`config.mk`:
```
export PLATFORM = ihp-sg13g2
export DESIGN_NAME = pda_string_gen_flat
export DESIGN_NICKNAME = d
export VERILOG_FILES = /design/src/rtl/pda_string_gen_if.sv /design/src/rtl/pda_string_gen.sv /design/src/flat_wrapper.sv
export SDC_FILE = /design/constraint.sdc
export NUM_CORES = 1
export LEC_CHECK = 0
export BUFFER_PORTS_ARGS = -buffer_cell sg13g2_buf_2
export CAP_MARGIN = 20
export CORE_MARGIN = 30
export CORE_UTILIZATION = 55
export CTS_CLUSTER_SIZE = 7
export DETAILED_ROUTE_END_ITERATION = 12
export GPL_ROUTABILITY_DRIVEN = 0
export GPL_TIMING_DRIVEN = 0
export PLACE_DENSITY = 0.78
export SLEW_MARGIN = 40
export SYNTH_ARGS = -nofsm -noshare
export SYNTH_HDL_FRONTEND = slang
export SYNTH_SLANG_ARGS = --single-unit
```
`constraint.sdc`:
```
create_clock -name clock -period 2.1 [get_ports clock]
set_input_delay 0.21 -clock clock [delete_from_list [all_inputs] [get_ports clock]]
set_output_delay 0.21 -clock clock [all_outputs]
set_load 0.01 [all_outputs]
```
`src/rtl/pda_string_gen_if.sv`:
```
// Handshake/bus bundle between a host (master) and the pda_string_gen (slave).
// Counts and terms are sampled by the generator only on an accepted start.
interface pda_string_gen_if #(
  parameter int CNT_W = 8
);
  logic             start;
  logic [CNT_W-1:0] cnt_first;
  logic [CNT_W-1:0] cnt_second;
  logic [CNT_W-1:0] cnt_third;
  logic [7:0]       first_term;
  logic [7:0]       second_term;
  logic [7:0]       third_term;
  logic             out_ready;
  logic [7:0]       out_char;
  logic             out_valid;
  logic             busy;
  logic             done;

  modport master (
    output start, cnt_first, cnt_second, cnt_third,
    output first_term, second_term, third_term, out_ready,
    input  out_char, out_valid, busy, done
  );

  modport slave (
    input  start, cnt_first, cnt_second, cnt_third,
    input  first_term, second_term, third_term, out_ready,
    output out_char, out_valid, busy, done
  );
endinterface

```
`src/rtl/pda_string_gen.sv`:
```
// Emits first^n1 second^n2 third^n3 followed by NUL on a valid/ready byte stream.
// First character one cycle after an accepted start; every output is a flop.
module pda_string_gen #(
  parameter int CNT_W = 8
) (
  input  logic              clock,
  input  logic              reset_n,
  pda_string_gen_if.slave   bus
);

  localparam logic [2:0] S_IDLE   = 3'd0;
  localparam logic [2:0] S_FIRST  = 3'd1;
  localparam logic [2:0] S_SECOND = 3'd2;
  localparam logic [2:0] S_THIRD  = 3'd3;
  localparam logic [2:0] S_TERM   = 3'd4;

  localparam logic [CNT_W-1:0] CNT_ZERO = '0;
  localparam logic [CNT_W-1:0] CNT_ONE  = {{(CNT_W-1){1'b0}}, 1'b1};

  logic [2:0]       state_q, state_d;
  logic [CNT_W-1:0] cnt2_q, cnt2_d;
  logic [CNT_W-1:0] cnt3_q, cnt3_d;
  logic [CNT_W-1:0] rem_q, rem_d;
  logic [7:0]       term1_q, term1_d;
  logic [7:0]       term2_q, term2_d;
  logic [7:0]       term3_q, term3_d;
  logic [7:0]       out_char_q, out_char_d;
  logic             out_valid_q;
  logic             busy_q;
  logic             done_q, done_d;
  logic             accept;
  logic             hs;

  always_comb begin
    accept  = (state_q == S_IDLE) && bus.start;
    hs      = out_valid_q && bus.out_ready;
    state_d = state_q;
    cnt2_d  = cnt2_q;
    cnt3_d  = cnt3_q;
    rem_d   = rem_q;
    term1_d = term1_q;
    term2_d = term2_q;
    term3_d = term3_q;
    done_d  = 1'b0;

    if (accept) begin
      term1_d = bus.first_term;
      term2_d = bus.second_term;
      term3_d = bus.third_term;
      cnt2_d  = bus.cnt_second;
      cnt3_d  = bus.cnt_third;
      if (bus.cnt_first != CNT_ZERO) begin
        state_d = S_FIRST;
        rem_d   = bus.cnt_first;
      end else if (bus.cnt_second != CNT_ZERO) begin
        state_d = S_SECOND;
        rem_d   = bus.cnt_second;
      end else if (bus.cnt_third != CNT_ZERO) begin
        state_d = S_THIRD;
        rem_d   = bus.cnt_third;
      end else begin
        state_d = S_TERM;
      end
    end else if (hs) begin
      case (state_q)
        S_FIRST, S_SECOND, S_THIRD: begin
          // Leave the phase on its last character so rem never reaches zero.
          if (rem_q == CNT_ONE) begin
            if ((state_q == S_FIRST) && (cnt2_q != CNT_ZERO)) begin
              state_d = S_SECOND;
              rem_d   = cnt2_q;
            end else if ((state_q != S_THIRD) && (cnt3_q != CNT_ZERO)) begin
              state_d = S_THIRD;
              rem_d   = cnt3_q;
            end else begin
              state_d = S_TERM;
            end
          end else begin
            rem_d = rem_q - CNT_ONE;
          end
        end
        S_TERM: begin
          state_d = S_IDLE;
          done_d  = 1'b1;
        end
        default: state_d = S_IDLE;
      endcase
    end

    case (state_d)
      S_FIRST:  out_char_d = term1_d;
      S_SECOND: out_char_d = term2_d;
      S_THIRD:  out_char_d = term3_d;
      default:  out_char_d = 8'h00;
    endcase
  end

  always_ff @(posedge clock or negedge reset_n) begin
    if (!reset_n) begin
      state_q     <= S_IDLE;
      cnt2_q      <= '0;
      cnt3_q      <= '0;
      rem_q       <= '0;
      term1_q     <= 8'h00;
      term2_q     <= 8'h00;
      term3_q     <= 8'h00;
      out_char_q  <= 8'h00;
      out_valid_q <= 1'b0;
      busy_q      <= 1'b0;
      done_q      <= 1'b0;
    end else begin
      state_q     <= state_d;
      cnt2_q      <= cnt2_d;
      cnt3_q      <= cnt3_d;
      rem_q       <= rem_d;
      term1_q     <= term1_d;
      term2_q     <= term2_d;
      term3_q     <= term3_d;
      out_char_q  <= out_char_d;
      out_valid_q <= (state_d != S_IDLE);
      busy_q      <= (state_d != S_IDLE);
      done_q      <= done_d;
    end
  end

  assign bus.out_char  = out_char_q;
  assign bus.out_valid = out_valid_q;
  assign bus.busy      = busy_q;
  assign bus.done      = done_q;

endmodule

```
`src/flat_wrapper.sv`:
```
// flat-port wrapper written by rule: the top's interface ports become plain ports
module pda_string_gen_flat 
#(
  parameter int CNT_W = 8
)
  (clock, reset_n, bus_start, bus_cnt_first, bus_cnt_second, bus_cnt_third, bus_first_term, bus_second_term, bus_third_term, bus_out_ready, bus_out_char, bus_out_valid, bus_busy, bus_done);
  pda_string_gen_if #(.CNT_W(CNT_W)) bus_i ();
  input  logic clock;
  input  logic reset_n;
  input wire logic [$bits(bus_i.start)-1:0] bus_start;
  input wire logic [$bits(bus_i.cnt_first)-1:0] bus_cnt_first;
  input wire logic [$bits(bus_i.cnt_second)-1:0] bus_cnt_second;
  input wire logic [$bits(bus_i.cnt_third)-1:0] bus_cnt_third;
  input wire logic [$bits(bus_i.first_term)-1:0] bus_first_term;
  input wire logic [$bits(bus_i.second_term)-1:0] bus_second_term;
  input wire logic [$bits(bus_i.third_term)-1:0] bus_third_term;
  input wire logic [$bits(bus_i.out_ready)-1:0] bus_out_ready;
  output wire logic [$bits(bus_i.out_char)-1:0] bus_out_char;
  output wire logic [$bits(bus_i.out_valid)-1:0] bus_out_valid;
  output wire logic [$bits(bus_i.busy)-1:0] bus_busy;
  output wire logic [$bits(bus_i.done)-1:0] bus_done;
  assign bus_i.start = bus_start;
  assign bus_i.cnt_first = bus_cnt_first;
  assign bus_i.cnt_second = bus_cnt_second;
  assign bus_i.cnt_third = bus_cnt_third;
  assign bus_i.first_term = bus_first_term;
  assign bus_i.second_term = bus_second_term;
  assign bus_i.third_term = bus_third_term;
  assign bus_i.out_ready = bus_out_ready;
  assign bus_out_char = bus_i.out_char;
  assign bus_out_valid = bus_i.out_valid;
  assign bus_busy = bus_i.busy;
  assign bus_done = bus_i.done;
  pda_string_gen #(.CNT_W(CNT_W)) u_core (.clock(clock), .reset_n(reset_n), .bus(bus_i));
endmodule
```
=== Word level (Yosys, flattened, before mapping) ===
Cells that the tools add are included.

* Register bits after elaboration: 61
* Input bits: 52
* Output and inout port bits: 11

* Add/subtract/negate cells: 1
* Equal/unequal tests: 11
* Mux-type cells: 25
* Reduce and logical (&&, ||, !) cells: 15

{| class="wikitable"
|+ Operators with widths
! operator !! count
|-
| 8-bit 2-to-1 mux || 12
|-
| 8-bit nonzero test || 5
|-
| 3-bit 2-to-1 mux || 9
|-
| 8-bit one-hot mux with 3 select lines || 1
|-
| 3-bit by 2-bit == test with 1-bit output, second input constant || 4
|-
| 8-bit by 1-bit == test with 1-bit output, second input constant || 1
|-
| 8-bit by 1-bit subtractor with 8-bit output, second input constant || 1
|-
| 3-bit by 1-bit == test with 1-bit output, second input constant || 2
|-
| 1-bit logical AND || 4
|-
| 4-bit by 3-bit != test with 1-bit output, second input constant || 1
|-
| 4-bit != test, second input constant || 1
|-
| 4-bit AND reduction || 1
|-
| 2-bit nonzero test || 2
|-
| 3-bit == test, second input constant || 1
|-
| 3-bit logical NOT || 1
|-
| 1-bit 2-to-1 mux || 3
|-
| 3-bit by 2-bit != test with 1-bit output, second input constant || 1
|-
| 3-bit nonzero test || 1
|-
| 3-bit OR reduction || 1
|}

=== Depth between registers and ports, before layout ===
Gate-level depths: netlist of run 1.

* Depth after elaboration: 10
* Gate-level depth with buffers: 9

=== Worst setup path before layout of run 1 ===
Ideal clock, no wire load.

* Path type: register -> register
* Start: reg u_core.state_q[0]
* End: reg u_core.rem_q[0]
* Data arrival time: 1189 ps
* Data required time: 1978 ps
* Slack: 789 ps
* Stages on the path, launching flop included: 9
* Buffers on the path: 2
* Clock period less this slack: 1311 ps
* Cell sequence: dfrbpq_1 -> nor2b_2 -> and2_1 -> buf_8 -> a22oi_1 -> and2_1 -> nor4_2 -> buf_8 -> mux2_1

* Word-level cells in the longest chain between the ends: 7
* Elaborated cells on any way between the ends: 19
* Classes of those cells: 6 x eq/ne; 5 x mux; 8 x reduce/logical

{| class="wikitable"
|+ RTL lines
! item !! RTL line !! RTL
|-
| from (decl) || pda_string_gen.sv:20 || <nowiki>logic [2:0] state_q, state_d;</nowiki>
|-
| from (signal assigned) || pda_string_gen.sv:112 || <nowiki>state_q <= state_d;</nowiki>
|-
| 3-bit by 1-bit == test with 1-bit output || pda_string_gen.sv:65, pda_string_gen.sv:69 ||
|-
| 1-bit logical AND || pda_string_gen.sv:69 || <nowiki>if ((state_q == S_FIRST) && (cnt2_q != CNT_ZERO)) begin</nowiki>
|-
| 8-bit 2-to-1 mux || pda_string_gen.sv:69 ||
|-
| 8-bit 2-to-1 mux || pda_string_gen.sv:68 || <nowiki>if (rem_q == CNT_ONE) begin</nowiki>
|-
| 8-bit 2-to-1 mux || pda_string_gen.sv:65 || <nowiki>case (state_q)</nowiki>
|-
| 8-bit 2-to-1 mux || pda_string_gen.sv:64 || <nowiki>end else if (hs) begin</nowiki>
|-
| 8-bit 2-to-1 mux || pda_string_gen.sv:46 || <nowiki>if (accept) begin</nowiki>
|-
| to (signal assigned) || pda_string_gen.sv:115 || <nowiki>rem_q <= rem_d;</nowiki>
|-
| to (decl) || pda_string_gen.sv:23 || <nowiki>logic [CNT_W-1:0] rem_q, rem_d;</nowiki>
|}

Several ways; a longest one is shown, not always the timed one. The select of a mux whose other input is x is not followed.
A chain may end at the register's enable or synchronous reset.

=== Worst setup path in the final report of run 1 ===
Ends and elaborated chain as after synthesis.

==> results of run 1 <==
[kinds of logic (layout without fill, tap and decap cells)]
kind of cell | after synthesis | in the layout
AND/OR/NAND/NOR | 98 | 98
AO/OA/AOI/OAI | 80 | 80
flip-flops | 61 | 61
multiplexers | 41 | 41
buffers and inverters | 40 | 146
[synthesized netlist by cell type]
| master | n |
|---|---|
| nand3_1 | 6 |
| buf_4 | 4 |
| nor2b_2 | 1 |
| nor2b_1 | 1 |
| nand2b_1 | 4 |
| nand2_1 | 17 |
| o21ai_1 | 27 |
| a22oi_1 | 3 |
| buf_1 | 8 |
| dfrbpq_1 | 61 |
| and2_1 | 19 |
| nor2_1 | 14 |
| a221oi_1 | 1 |
| mux2_1 | 41 |
| buf_2 | 5 |
| nand3b_1 | 1 |
| inv_1 | 21 |
| nor4_2 | 5 |
| and3_1 | 2 |
| nand4_1 | 2 |
| nor4_1 | 12 |
| or4_1 | 1 |
| nor3_1 | 12 |
| a21o_1 | 10 |
| buf_8 | 2 |
| nor2_2 | 1 |
| a21oi_1 | 39 |
[power groups by stage]
stage | Clock [uW] | Combinational (uW) | Sequential (uW)
after floorplan | 0 | 749 | 2480
after global placement | 0 | 1000 | 2510
after detailed placement | 0 | 1070 | 2520
after CTS | 922 | 1080 | 2520
after global routing | 976 | 1190 | 2550
final | 909 | 1080 | 2520
[worst min path at each step]
stage / end / slack [ns] / cells after the start
floorplan: u_core.rem_q[7] / 0.27 / 2
global placement: u_core.rem_q[7] / 0.30 / 2
detailed placement: u_core.cnt3_q[1] / 0.30 / 2
CTS: u_core.term3_q[1] / 0.07 / 2
global route: u_core.term3_q[1] / 0.05 / 2
finish: u_core.term3_q[1] / 0.08 / 2
[through the flow]
stage	instances	area [um^2]	setup WS, ns	total power [uW]
finish	426	6920	0.212	4510
global route	426	6920	0.111	4710
CTS	426	6920	0.221	4520
detailed placement	406	6510	0.229	3590
global placement	382	6330	0.498	3520
floorplan	320	5770	0.789	3220
[per-layer routing]
| layer | share of wire | wire length, um | up-vias | global-route usage |
|---|---|---|---|---|
| Metal1 | - | - | 1388 | - |
| Metal2 | 0.52 | 6790 | 1287 | 0.180 |
| Metal3 | 0.43 | 5610 | 94 | 0.101 |
| Metal4 | 0.043 | 556 | 4 | 0.000688 |
| Metal5 | 0.0010 | 13 | - | 0 |
[layout make-up]
cell class | count | area [um^2] | share of cell area
clock inverter | 3 | 16.3 | 0.00236
clock buffer | 17 | 392 | 0.0567
timing repair buffer | 86 | 737 | 0.107
sequential | 61 | 2990 | 0.432
multi-input combinational | 219 | 2460 | 0.356
buffer | 19 | 209 | 0.0302
inverter | 21 | 114 | 0.0165
[sequential cells by signal (all words and copies together) (netlist names)]
signal	cells
u_core.cnt3_q	8
u_core.term1_q	8
u_core.state_q	3
u_core.cnt2_q	8
u_core.rem_q	8
u_core.bus.out_valid	1
u_core.term2_q	8
u_core.term3_q	8
u_core.bus.out_char	8
u_core.bus.done	1
[cells in the final DEF, fill, tap and decap left out]
| cell | instances |
|---|---|
| buf_4 | 5 |
| nor2_2 | 1 |
| buf_8 | 18 |
| nand3b_1 | 1 |
| or4_1 | 1 |
| a221oi_1 | 1 |
| inv_1 | 24 |
| and2_1 | 19 |
| nor4_1 | 12 |
| and3_1 | 2 |
| buf_2 | 67 |
| nor2b_1 | 1 |
| nor3_1 | 12 |
| nand3_1 | 6 |
| nor2b_2 | 1 |
| nand2b_1 | 4 |
| mux2_1 | 41 |
| a21o_1 | 10 |
| nand2_1 | 17 |
| a21oi_1 | 39 |
| nand4_1 | 2 |
| nor2_1 | 14 |
| a22oi_1 | 3 |
| buf_1 | 32 |
| nor4_2 | 5 |
| dfrbpq_1 | 61 |
| o21ai_1 | 27 |
==> summary.txt, run 1 <==
Worst setup path
  • WP data arrival: between 2 and 2.5 ns
  • Critical Path RT: 2.32 ns
  • FF-to-FF path depth: 10
  • WS Path Type: reg2reg
  • Worst path cell trace: nor2b_2, and2_1, buf_8, buf_1, a22oi_1, and2_1, nor4_2, buf_8, buf_1, mux2_1
  • Critical Path Stages: 10
  • Critical Path Start: u_core.state_q[0]
  • Origin of the critical flop-to-flop path: u_core.state_q[0]
  • Startpoint Class: register
  • Peak per-stage delay on the critical path: 0.28 ns
  • Crit-path slowest cell: nor4_2
  • Worst-path fanout max: 8
  • CP bufs+invs: 4
  • Worst setup path endpoint: u_core.rem_q[0]
  • Delay-heaviest family, CP: simple AND/OR/NAND/NOR gates
  • FF-to-FF setup slack: 0.21 ns
  • Worst reg2reg path endpoint: u_core.rem_q[0]
  • Crit. End Element: register

Pwr
  • Psw: approximately 1000 uW
  • Max VDD drop: a little over 0.005 V
  • Pwr dens: ~650 nW/um^2
  • Sequential power share: 0.559
  • Leak: approximately 0.26 uW
  • Sw frac: 0.233
  • Clk network pwr share: 0.202
  • Comb pwr share: 0.239
  • Internal Power: between 3000 and 4000 uW

Global route
  • Global-route wire length before repair: 19.3 mm
  • Overflow left after global routing: 0
  • Pin count of the biggest net entering global routing: 17
  • Total GRT Usage: 0.0682
  • Initial antenna violation count: 0
  • Vias in the first global route: 2746

Final layout
  • Post-Route Utilization: 0.666
  • Synth-to-layout area growth: 19.8%
  • # diodes: 0
  • Fin nets: about 480
  • Ratio of cells with drive above 1 in the final layout: 0.228
  • Layout fillers: roughly 500

Synth
  • Post-synthesis cell count: 320
  • Yosys reg bits: between 60 and 70
  • Synthesized cell area: about 5800 um^2
  • Post-synthesis mux area share: 0.129
  • Yosys warning count: 1
  • Top cell type's share of synthesized area: 0.518
  • Syn nets: around 370
  • Mean post-synth cell area: ~18 um^2
  • Largest family of logic cells by synthesized area: simple AND/OR/NAND/NOR gates
  • Top cells by area, synth: dfrbpq_1, mux2_1, a21oi_1
  • Synth cell types: 27
  • Synth area leader: dfrbpq_1
  • Compound-Gate Fraction of Synth Area: 0.134
  • Post-synthesis sequential area ratio: 0.518
  • Simple-gate share of the synthesized area: 0.163
  • Area share of xor/xnor cells in the synthesized design: 0

Die
  • TAP cells: 0
  • Core ar.: approximately 10000 um^2
  • Initial Util: 0.556
  • # IOs: 63
  • Site Rows: 27
  • DIE AREA: about 26000 um^2
  • Die H: 162 um
  • Die Wd: approximately 160 um

Drt
  • Pre-antenna DRT Iters: 4
  • Detailed-route vias per instance: approximately 6.5
  • Final ANT Viol Nets: 0
  • Remaining DRCs: 0
  • Drt wl/cell: between 30 and 40 um
  • DR vias: 2773
  • 1st-iter DRT viols: ~180
  • DRT Wirelength: 13.0 mm

Timing
  • Slew @ Worst Pin: 0.345 ns
  • Min Hold Slack: 0.0802 ns
  • Pins over their fanout limit: 1
  • Slew margin rel.: 0.862
  • Top achievable clock speed: 530 MHz
  • Final setup TNS: 0 ns
  • Setup violators final: 0
  • Final hold violations: 0
  • Max Slew Vio Count: 0
  • Final period util: 0.899
  • Fin Clk Skew: 0.00412 ns
  • RSZ-0062 raised after global routing: false
  • Tmin final: around 1.9 ns

CTS
  • CTS max path bufs: 2
  • Root Buffer: buf_4
  • Worst-Skew Late Latency: about 0.33 ns
  • Hold Buf Count CTS: 0
  • H-tree level count: 4
  • CTS buffer count: 17
  • CTS tree: done
  • Clock-pin slew on the worst setup and hold paths: 0.03 ns
  • # resized after CTS: 0
  • CTS sink count: 61
  • Postcts setup bufs: 0

Job
  • Maxcap violations: 0

Outcome
  • Status: finished, violations left
  • Failing checks: fanout limit

Placed design
  • Input/output buffers: just over 60
  • Detailed Place HPWL: ~10 mm

Hold path
  • Startpoint of the worst hold path: bus_third_term[1]
  • Hold Crit Class: in2reg
Note: power is estimated with default switching activity, not from simulation.
==> inputs of run 2 (changes only) <==
- CORE_ASPECT_RATIO: unset -> 1.1
- CORE_MARGIN: 30 -> 17
==> summary.txt, run 2 (synthesis results as in run 1) <==
Timing
  • Pins over their fanout limit: 1 (unchanged)
  • Slew @ Worst Pin: 0.345 ns (about the same)
  • Worst setup margin: 0.194 ns (was 0.212 ns)
  • Slew margin rel.: 0.862 (about the same)
  • Fin Clk Skew: 0.00768 ns (was 0.00412 ns)
  • Final setup TNS: 0 ns (unchanged)
  • Tmin final: 1.91 ns (was 1.89 ns)
  • Final hold violations: 0 (unchanged)
  • Setup violators final: 0 (unchanged)
  • Final period util: 0.908 (was 0.899)
  • Top achievable clock speed: 525 MHz (was 530 MHz)
  • RSZ-0062 raised after global routing: false (unchanged)
  • Max Slew Vio Count: 0 (unchanged)

Pwr
  • Comb pwr share: 0.236 (was 0.239)
  • Clk network pwr share: 0.202 (about the same)
  • Max VDD drop: 0.00802 V (was 0.00509 V)
  • Pwr dens: 647 nW/um^2 (was 651 nW/um^2)
  • Internal Power: 3460 uW (about the same)
  • Sequential power share: 0.562 (was 0.559)
  • Sw frac: 0.227 (was 0.233)
  • Psw: 1010 uW (was 1050 uW)
  • Leak: 0.237 uW (was 0.264 uW)

Hold path
  • Startpoint of the worst hold path: bus_cnt_third[4] (was bus_third_term[1])
  • Hold Crit Class: in2reg (unchanged)
  • Hold path cells: 2 (unchanged)
  • Worst Hold Endpoint: u_core.cnt3_q[4] (was u_core.term3_q[1])

Die
  • Die H: 141 um (was 162 um)
  • Initial Util: 0.583 (was 0.556)
  • # IOs: 63 (unchanged)
  • DIE AREA: 18600 um^2 (was 26400 um^2)
  • Site Rows: 27 (unchanged)
  • Die Wd: 132 um (was 162 um)
  • TAP cells: 0 (unchanged)
  • Core ar.: 9900 um^2 (was 10400 um^2)

Drt
  • Remaining DRCs: 0 (unchanged)
  • DRT Wirelength: 11.6 mm (was 13.0 mm)
  • Drt wl/cell: 27.4 um (was 30.4 um)
  • Metal3 wire length: 4.96 mm (was 5.61 mm)
  • Detailed-route vias per instance: 6.46 (was 6.51)
  • DR vias: 2745 (was 2773)
  • Pre-antenna DRT Iters: 4 (unchanged)
  • 1st-iter DRT viols: 205 (was 178)
  • Max layer used: Metal5 (unchanged)
  • Metal2 WL: 5.91 mm (was 6.79 mm)
  • Metal4 Wirelength: 734 um (was 556 um)
  • Final ANT Viol Nets: 0 (unchanged)

Worst setup path
  • Worst reg2reg path endpoint: u_core.rem_q[0] (unchanged)
  • Worst-path fanout max: 8 (unchanged)
  • FF-to-FF setup slack: 0.19 ns (was 0.21 ns)
  • WP data arrival: 2.12 ns (was 2.10 ns)
  • Startpoint Class: register (unchanged)
  • Origin of the critical flop-to-flop path: u_core.state_q[0] (unchanged)
  • FF-to-FF path depth: 10 (unchanged)
  • Critical Path RT: 2.31 ns (was 2.32 ns)
  • Crit. End Element: register (unchanged)
  • WS Path Type: reg2reg (unchanged)

Final layout
  • Ratio of cells with drive above 1 in the final layout: 0.228 (about the same)
  • Fin nets: 476 (was 477)
  • Post-Route Utilization: 0.698 (was 0.666)
  • Most common cell after layout, fill and taps aside: buf_2 (unchanged)
  • # diodes: 0 (unchanged)
  • Synth-to-layout area growth: 19.7% (was 19.8%)
  • Most frequent cells in the layout: buf_2, dfrbpq_1, mux2_1, a21oi_1, buf_1 (unchanged)

CTS
  • Root Buffer: buf_4 (unchanged)
  • Hold Buf Count CTS: 0 (unchanged)
  • # resized after CTS: 0 (unchanged)
  • CTS max path bufs: 2 (unchanged)
  • CTS tree: done (unchanged)
  • CTS sink count: 61 (unchanged)
  • Worst-Skew Late Latency: 0.33 ns (about the same)
  • CTS buffer count: 17 (unchanged)
  • Postcts setup bufs: 0 (unchanged)
  • H-tree level count: 4 (unchanged)
  • Clock-pin slew on the worst setup and hold paths: 0.03 ns (about the same)

Global route
  • Vias in the first global route: 2770 (was 2746)
  • Total GRT Usage: 0.0897 (was 0.0682)
  • Initial antenna violation count: 0 (unchanged)
  • Pin count of the biggest net entering global routing: 17 (unchanged)
  • Overflow left after global routing: 0 (unchanged)
  • Global-route wire length before repair: 18.2 mm (was 19.3 mm)

Placed design
  • Input/output buffers: 62 (unchanged)
  • DP Worst Slack: 0.221 ns (was 0.229 ns)
  • Detailed Place HPWL: 9.10 mm (was 10.1 mm)

Job
  • Maxcap violations: 0 (unchanged)

Outcome
  • Failing checks: fanout limit (unchanged)
  • Status: finished, violations left (unchanged)
run 2: critical path, stage by stage (launching register included):
cell and delay (ns):
dfrbpq_1 0.25, nor2b_2 0.15, and2_1 0.12, buf_8 0.08, buf_1 0.16, a22oi_1 0.12
and2_1 0.10, nor4_2 0.28, buf_8 0.16, buf_1 0.17, mux2_1 0.20
run 2: worst max path at each step:
stage / startpoint / to / cells past startpoint
2_1_floorplan: u_core.state_q[0] / u_core.rem_q[0] / 8
3_3_place_gp: bus_cnt_third[2] / u_core.bus.out_char[5] / 9
3_5_place_dp: u_core.state_q[0] / u_core.rem_q[0] / 10
4_1_cts: u_core.state_q[0] / u_core.rem_q[0] / 10
5_1_grt: u_core.state_q[0] / u_core.rem_q[0] / 10
6_report: u_core.state_q[0] / u_core.rem_q[0] / 10
run 2: metrics by stage:
stage,std cells,power [uW],cell area [um^2],hold WS (ns)
detailed placement,405,3580,6500,0.300
CTS,425,4490,6910,0.0751
finish,425,4470,6910,0.0866
global route,425,4700,6910,0.0502
global placement,382,3510,6330,0.298
floorplan,320,3220,5770,0.271
run 2: final cells by class:
class | instances | area, um^2
Clock buffer | 17 | 392
Buffer | 19 | 209
Sequential cell | 61 | 2990
Clock inverter | 3 | 16.3
Fill cell | 440 | 2990
Multi-Input combinational cell | 219 | 2460
Inverter | 21 | 114
Timing Repair Buffer | 85 | 729
run 2: power groups by stage:
| stage | logic [uW] | registers, uW | clock network, uW |
|---|---|---|---|
| after floorplan | 749 | 2480 | 0 |
| after global placement | 997 | 2520 | 0 |
| after detailed placement | 1060 | 2520 | 0 |
| after CTS | 1060 | 2510 | 922 |
| after global routing | 1170 | 2550 | 978 |
| final | 1050 | 2510 | 904 |
run 2: metal layers:
metal / GRT usage / vias to the layer above
Metal5: 0 / -
Metal4: 0.00205 / 4
Metal3: 0.131 / 101
Metal2: 0.241 / 1253
Metal1: - / 1387
==> inputs of run 3 (changes only) <==
- CORE_ASPECT_RATIO: 1.1 -> 0.6
- CORE_MARGIN: 17 -> 20
==> summary.txt, run 3 (synthesis results as in run 1) <==
Pwr
  • Max VDD drop: 0.00767 V (was 0.00802 V)
  • Comb pwr share: 0.239 (was 0.236)
  • Sequential power share: 0.560 (was 0.562)
  • Psw: 1030 uW (was 1010 uW)
  • Leak: 0.239 uW (was 0.237 uW)
  • Clk network pwr share: 0.201 (was 0.202)
  • Sw frac: 0.229 (was 0.227)
  • Pwr dens: 649 nW/um^2 (was 647 nW/um^2)
  • Internal Power: 3460 uW (about the same)

CTS
  • Worst-Skew Late Latency: 0.33 ns (about the same)
  • Clock-pin slew on the worst setup and hold paths: 0.03 ns (about the same)
  • CTS max path bufs: 2 (unchanged)
  • H-tree level count: 4 (unchanged)
  • CTS sink count: 61 (unchanged)
  • Hold Buf Count CTS: 0 (unchanged)
  • Postcts setup bufs: 0 (unchanged)
  • # resized after CTS: 0 (unchanged)
  • CTS buffer count: 17 (unchanged)
  • Root Buffer: buf_4 (unchanged)
  • CTS tree: done (unchanged)

Worst setup path
  • WS Path Type: reg2reg (unchanged)
  • Critical Path Start: u_core.state_q[0] (unchanged)
  • WP data arrival: 2.22 ns (was 2.12 ns)
  • Critical Path Stages: 10 (unchanged)
  • CP bufs+invs: 4 (unchanged)
  • Worst setup path endpoint: u_core.rem_q[0] (unchanged)
  • FF-to-FF setup slack: 0.09 ns (was 0.19 ns)
  • Worst-path fanout max: 8 (unchanged)
  • Delay-heaviest family, CP: simple AND/OR/NAND/NOR gates (unchanged)
  • Peak per-stage delay on the critical path: 0.32 ns (was 0.28 ns)
  • Startpoint Class: register (unchanged)
  • Origin of the critical flop-to-flop path: u_core.state_q[0] (unchanged)
  • FF-to-FF path depth: 10 (unchanged)
  • Critical Path RT: 2.31 ns (about the same)
  • Worst reg2reg path endpoint: u_core.rem_q[0] (unchanged)
  • Crit-path slowest cell: nor4_2 (unchanged)
  • Worst path cell trace: nor2b_2, and2_1, buf_8, buf_1, a22oi_1, and2_1, nor4_2, buf_8, buf_1, mux2_1 (unchanged)
  • Crit. End Element: register (unchanged)

Final layout
  • # diodes: 0 (unchanged)
  • Synth-to-layout area growth: 19.7% (unchanged)
  • Ratio of cells with drive above 1 in the final layout: 0.228 (unchanged)
  • Fin nets: 476 (unchanged)
  • Most frequent cells in the layout: buf_2, dfrbpq_1, mux2_1, a21oi_1, buf_1 (unchanged)
  • Most common cell after layout, fill and taps aside: buf_2 (unchanged)

Timing
  • Slew margin rel.: 0.827 (was 0.862)
  • Fin Clk Skew: 0.00523 ns (was 0.00768 ns)
  • Pins over their fanout limit: 1 (unchanged)
  • Tmin final: 2.01 ns (was 1.91 ns)
  • Final setup TNS: 0 ns (unchanged)
  • Setup violators final: 0 (unchanged)
  • Final period util: 0.956 (was 0.908)
  • Max Slew Vio Count: 0 (unchanged)
  • RSZ-0062 raised after global routing: false (unchanged)
  • Slew @ Worst Pin: 0.433 ns (was 0.345 ns)
  • Worst setup margin: 0.0916 ns (was 0.194 ns)
  • Top achievable clock speed: 498 MHz (was 525 MHz)
  • Final hold violations: 0 (unchanged)

Outcome
  • Failing checks: fanout limit (unchanged)
  • Status: finished, violations left (unchanged)

Global route
  • Global-route wire length before repair: 18.5 mm (was 18.2 mm)
  • Initial antenna violation count: 0 (unchanged)
  • Overflow left after global routing: 0 (unchanged)
  • Pin count of the biggest net entering global routing: 17 (unchanged)
  • Vias in the first global route: 2821 (was 2770)
  • Total GRT Usage: 0.0816 (was 0.0897)

Placed design
  • Input/output buffers: 62 (unchanged)
  • Detailed Place HPWL: 9.52 mm (was 9.10 mm)
  • DP Worst Slack: 0.130 ns (was 0.221 ns)

Die
  • Site Rows: 20 (was 27)
  • Die Wd: 172 um (was 132 um)
  • Core ar.: 9980 um^2 (was 9900 um^2)
  • Die H: 119 um (was 141 um)
  • DIE AREA: 20600 um^2 (was 18600 um^2)
  • # IOs: 63 (unchanged)
  • Initial Util: 0.578 (was 0.583)
  • TAP cells: 0 (unchanged)

Drt
  • Detailed-route vias per instance: 6.39 (was 6.46)
  • Drt wl/cell: 28.0 um (was 27.4 um)
  • DRT Wirelength: 11.9 mm (was 11.6 mm)
  • DR vias: 2715 (was 2745)
  • Pre-antenna DRT Iters: 5 (was 4)
  • Remaining DRCs: 0 (unchanged)
  • 1st-iter DRT viols: 182 (was 205)
  • Final ANT Viol Nets: 0 (unchanged)

Hold path
  • Hold Crit Class: in2reg (unchanged)

Job
  • Maxcap violations: 0 (unchanged)
## run 3: cell counts in the layout (fill, tap and decap cells not counted)
No cell type changed its count.
## run 3: worst min-delay path by stage
| stage | startpoint | end | slack (ns) | cells past startpoint |
|---|---|---|---|---|
| 6_report | bus_first_term[3] | u_core.term1_q[3] | 0.09 | 2 |
| 5_1_grt | bus_third_term[1] | u_core.term3_q[1] | 0.07 | 2 |
| 4_1_cts | bus_third_term[2] | u_core.term3_q[2] | 0.08 | 2 |
| 3_5_place_dp | u_core.rem_q[7] | u_core.rem_q[7] | 0.30 | 2 |
| 3_3_place_gp | u_core.cnt3_q[1] | u_core.cnt3_q[1] | 0.29 | 2 |
| 2_1_floorplan | u_core.rem_q[7] | u_core.rem_q[7] | 0.27 | 2 |
## run 3: metal layers
layer / vias to the layer above / global-route usage / wire length [um]
Metal4: 6 / 0.00157 / 348
Metal1: 1379 / - / -
Metal5: - / 0 / 26
Metal3: 79 / 0.143 / 5750
Metal2: 1251 / 0.187 / 5770
## run 3: area by class of cell
| cell class | count | area [um^2] |
|---|---|---|
| Buffer | 19 | 209 |
| Clock buffer | 17 | 392 |
| Clock inverter | 3 | 16.3 |
| Fill cell | 474 | 3070 |
| Inverter | 21 | 114 |
| Multi-Input combinational cell | 219 | 2460 |
| Sequential cell | 61 | 2990 |
| Timing Repair Buffer | 85 | 729 |
## run 3: power groups by stage
stage / registers [uW] / logic (uW) / clock network, uW
after global routing: 2550 / 1170 / 959
after CTS: 2510 / 1070 / 909
after floorplan: 2480 / 749 / 0
after global placement: 2510 / 1010 / 0
after detailed placement: 2520 / 1070 / 0
final: 2510 / 1070 / 900
## run 3: metrics by stage
stage	power (uW)	std cells	hold slack (ns)	instance area, um^2	util
global placement	3520	382	0.290	6330	0.635
detailed placement	3580	405	0.295	6500	0.651
CTS	4490	425	0.0775	6910	0.692
global route	4680	425	0.0693	6910	0.692
floorplan	3220	320	0.271	5770	-
finish	4480	425	0.0856	6910	0.692
